**src/rtl/bus_sync_rx.sv**
```systemverilog
// bus_sync_rx: receiving end of a two-phase toggle req/ack bus crossing.
// Optional parity check on the incoming word via `define BUS_SYNC_RX_PARITY_EN.
module bus_sync_rx #(
    parameter int sword       = 32,
    parameter int sync_stages = 2
) (
    input  logic             CLK,
    input  logic             RST,
    input  logic             req_tgl,
    input  logic [sword-1:0] data_in,
`ifdef BUS_SYNC_RX_PARITY_EN
    input  logic             par_in,
    output logic             par_err,
`endif
    output logic             ack_tgl,
    output logic [sword-1:0] data_out,
    output logic             valid,
    input  logic             ready,
    output logic             busy
);

    typedef enum logic [0:0] {
        IDLE = 1'b0,
        HOLD = 1'b1
    } state_t;

    state_t                 state;
    logic [sync_stages-1:0] sync_q;
    logic                   req_s;
    logic                   pending;

    // Request toggle synchronizer chain; only the last stage feeds logic.
    always_ff @(posedge CLK or posedge RST) begin
        if (RST) begin
            sync_q <= '0;
        end else begin
            sync_q <= {sync_q[sync_stages-2:0], req_tgl};
        end
    end

    assign req_s   = sync_q[sync_stages-1];
    assign pending = (req_s != ack_tgl);
    assign busy    = (state != IDLE);

`ifdef BUS_SYNC_RX_PARITY_EN
    // Capture/hold/acknowledge FSM; bad-parity words are acked and dropped.
    always_ff @(posedge CLK or posedge RST) begin
        if (RST) begin
            state    <= IDLE;
            ack_tgl  <= 1'b0;
            valid    <= 1'b0;
            data_out <= '0;
            par_err  <= 1'b0;
        end else begin
            par_err <= 1'b0;
            unique case (state)
                IDLE: begin
                    if (pending) begin
                        if (^{data_in, par_in}) begin
                            par_err <= 1'b1;
                            ack_tgl <= ~ack_tgl;
                        end else begin
                            data_out <= data_in;
                            valid    <= 1'b1;
                            state    <= HOLD;
                        end
                    end
                end
                HOLD: begin
                    if (ready) begin
                        valid   <= 1'b0;
                        ack_tgl <= ~ack_tgl;
                        state   <= IDLE;
                    end
                end
            endcase
        end
    end
`else
    // Capture/hold/acknowledge FSM; every pending request is captured.
    always_ff @(posedge CLK or posedge RST) begin
        if (RST) begin
            state    <= IDLE;
            ack_tgl  <= 1'b0;
            valid    <= 1'b0;
            data_out <= '0;
        end else begin
            unique case (state)
                IDLE: begin
                    if (pending) begin
                        data_out <= data_in;
                        valid    <= 1'b1;
                        state    <= HOLD;
                    end
                end
                HOLD: begin
                    if (ready) begin
                        valid   <= 1'b0;
                        ack_tgl <= ~ack_tgl;
                        state   <= IDLE;
                    end
                end
            endcase
        end
    end
`endif

endmodule

```
**config.mk**
```make
export PLATFORM = ihp-sg13g2
export DESIGN_NAME = bus_sync_rx
export DESIGN_NICKNAME = d
export VERILOG_FILES = /design/src/rtl/bus_sync_rx.sv
export SDC_FILE = /design/constraint.sdc
export NUM_CORES = 1
export LEC_CHECK = 0
export BUFFER_PORTS_ARGS = -buffer_cell sg13g2_buf_4
export CAP_MARGIN = 20
export CORE_UTILIZATION = 47
export DETAILED_ROUTE_END_ITERATION = 16
export GPL_ROUTABILITY_DRIVEN = 0
export PLACE_DENSITY = 0.9
export SYNTH_ARGS = -nofsm -noshare
export SYNTH_HDL_FRONTEND = slang
export SYNTH_SLANG_ARGS = --single-unit
```
**constraint.sdc**
```tcl
create_clock -name CLK -period 1.15 [get_ports CLK]
set_input_delay 0.0575 -clock CLK [delete_from_list [all_inputs] [get_ports CLK]]
set_output_delay 0.0575 -clock CLK [all_outputs]
set_load 0.03 [all_outputs]
```
==> results.sh <==
export IMPL_ys_seq_area_share_pct=68.33
export IMPL_hold_viol=0
export IMPL_setup_violations=0
export IMPL_drtIter0Drc=32
export IMPL_synthesis_nets=119
export IMPL_routedLengthmetal2_um=2988
export IMPL_synth_seq_cells=37
export IMPL_layout_min_cycle_time_ps=1069
export IMPL_cp_required_ps=1250
export IMPL_taps=0
export IMPL_synth_top_area_share_pct=68.33
export IMPL_clockBufferDepth=2
export IMPL_drc=0
export IMPL_cts_sinks=37
export IMPL_critical_path_arrival_ps=1170
export IMPL_drt_wl_total_um=5278
export IMPL_core_um2=5343
export IMPL_std_cell_rows=19
export IMPL_root_buffer="buf_4"
export IMPL_drt_wirelength_per_cell_um=30.33
export IMPL_worst_slew_pin_slew_ps=215.1
export IMPL_grt_pass1_wl_um=7783
export IMPL_clkSlewWorstSetupHoldPaths_ps=40
export IMPL_status="finished clean"
export IMPL_rsz0062_at_grt="no"
export IMPL_die_area_um2=12130
export IMPL_syn_area_um2=2653
export IMPL_metal3_length_um=2260
export IMPL_grt_pass1_vias=1015
export IMPL_antenna_found_initial=0
export IMPL_dieWidth_um=110.1
export IMPL_cp_end_kind="flip-flop"
export IMPL_power_leakage_nw=134.3
export IMPL_ir_drop_v=0.006882
export IMPL_syn_area_per_cell_um2=31.96
export IMPL_nets=209
export IMPL_viasPerCell=5.167
export IMPL_syn_to_final_growth_pct=44.53
export IMPL_clock_latency_ps=220
export IMPL_synthTopCellsByCount="dfrbpq_1, mux2_1, buf_16, mux2_2, nor2_1"
export IMPL_criticalPathCategory="reg -> reg"
export IMPL_antenna_cells=0
export IMPL_drive_gt1_share_pct=51.72
export IMPL_critPathLaunchType="flip-flop"
export IMPL_drv_fanout=0
export IMPL_antenna_left=0
export IMPL_max_cap_violations=0
export IMPL_wl_metal4_um=29
export IMPL_pin_count=71
export IMPL_cts_made_buffers=9
export IMPL_yosys_area_top_type="dfrbpq_1"
export IMPL_hpwl_um=4455
export IMPL_crit_fanout=8
export IMPL_instances_no_fill=174
export IMPL_synth_area_leaders="dfrbpq_1, mux2_1, buf_16"
export IMPL_holdWs_ps=27.76
export IMPL_slew_headroom_pct=91.42
export IMPL_fin_setup_tns_ps=0
export IMPL_dp_cells=160
export IMPL_cts_tree="done"
export IMPL_slew_violations=0
export IMPL_fmax_mhz=935.7
export IMPL_synth_ff_type="dfrbpq_1"
export IMPL_cts_htree_levels=3
export IMPL_yosysMostFrequentCell="dfrbpq_1"
export IMPL_hold_class="in -> reg"
export IMPL_drt_pass1_iter_count=4
export IMPL_skew_ps=3.183
export IMPL_grt_overflow=0
export IMPL_synth_cell_types=14
export IMPL_postSynthCellCount=83
export IMPL_post_route_util_pct=71.75
export IMPL_power_density_nw_per_um2=1491
export IMPL_via_count=899
export IMPL_fin_crit_sh_pct=92.93
export IMPL_port_buffers=70
export IMPL_grt_total_usage_pct=6.236
export IMPL_die_h_um=110.1
export IMPL_power_w=0.005718
export IMPL_yosys_warnings=1
export IMPL_fillers=216
export IMPL_grt_max_degree=9
export IMPL_initial_core_util_pct=49.64
[path summary, 6_finish.rpt]
| path | start | endpoint | slack [ps] | cells after the start |
|---|---|---|---|---|
| max in group asynchronous | RST | data_out[31] | 630 | 4 |
| worst max-delay path | ack_tgl | data_out[23] | 80 | 5 |
| min in group asynchronous | RST | data_out[23] | 190 | 2 |
| worst max register to register | ack_tgl | data_out[23] | 80 | 5 |
| worst min register to register | sync_q[0] | sync_q[1] | 200 | 0 |
| worst min-delay path | data_in[9] | data_out[9] | 30 | 2 |
[repair_timing]
item	4_1_cts	5_1_grt
setup endpoints to repair	0	19
setup buffers	0	0
hold endpoints to repair	2	0
gates resized for setup	0	3
hold buffers	2	0
[where the power goes]
group	internal [W]	switching (W)
sequential	0.00261	0.000258
clock	0.000294	0.000273
combinational	0.00126	0.00102
total	0.00416	0.00155
[stage by stage]
stage               worst slack (ps)  instance area (um2)
detailed placement             24.51                 3642
global route                   24.45                 3834
CTS                            17.85                 3821
finish                         81.31                 3834
global placement               87.29                 3642
floorplan                      110.9                 2653
[cell usage in the layout, fill, tap and decap left out, drive strengths merged]
cell type    instances
buf                 90
dfrbpq              37
mux2                32
inv                  4
nor2                 2
dlygate4sd3          2
xor2                 1
nor2b                1
a21oi                1
nand2                1
xnor2                1
nand2b               1
o21ai                1
[area by class of cell]
cell class | count | area (um2) | area share, %
clock buffers | 9 | 130.6 | 3.407
clock inverters | 3 | 16.33 | 0.4259
inverters | 1 | 5.443 | 0.1420
multi-input cells | 41 | 675.0 | 17.61
flip-flops and latches | 37 | 1814 | 47.33
repair buffers | 83 | 1192 | 31.09
[logic make-up after synthesis]
| family | Yosys count | share of synthesized area [%] |
|---|---|---|
| compound gates | 2 | 0.6840 |
| mux | 32 | 22.02 |
| flops | 37 | 68.33 |
| buf+inv | 5 | 6.224 |
| xor+xnor | 2 | 1.094 |
| simple gates | 5 | 1.642 |
[critical path, stage by stage (launching register included)]
cell	delay, ps
dfrbpq_2	210
xor2_1	160
nor2b_2	180
buf_8	110
buf_4	120
mux2_1	170
[metal layers]
metal   track usage (%)  part of all wire [%]  up-vias
Metal1                -                     -      504
Metal2            16.41                    57      389
Metal3            9.438                    43        6
Metal4                0                  0.55        0
Metal5                0                     0        -
[state kept, by name, indices dropped and copies added, names as in the netlist]
signal / flops
busy: 1
sync_q: 2
valid: 1
data_out: 32
ack_tgl: 1
Note: power is estimated with default switching activity, not from simulation.
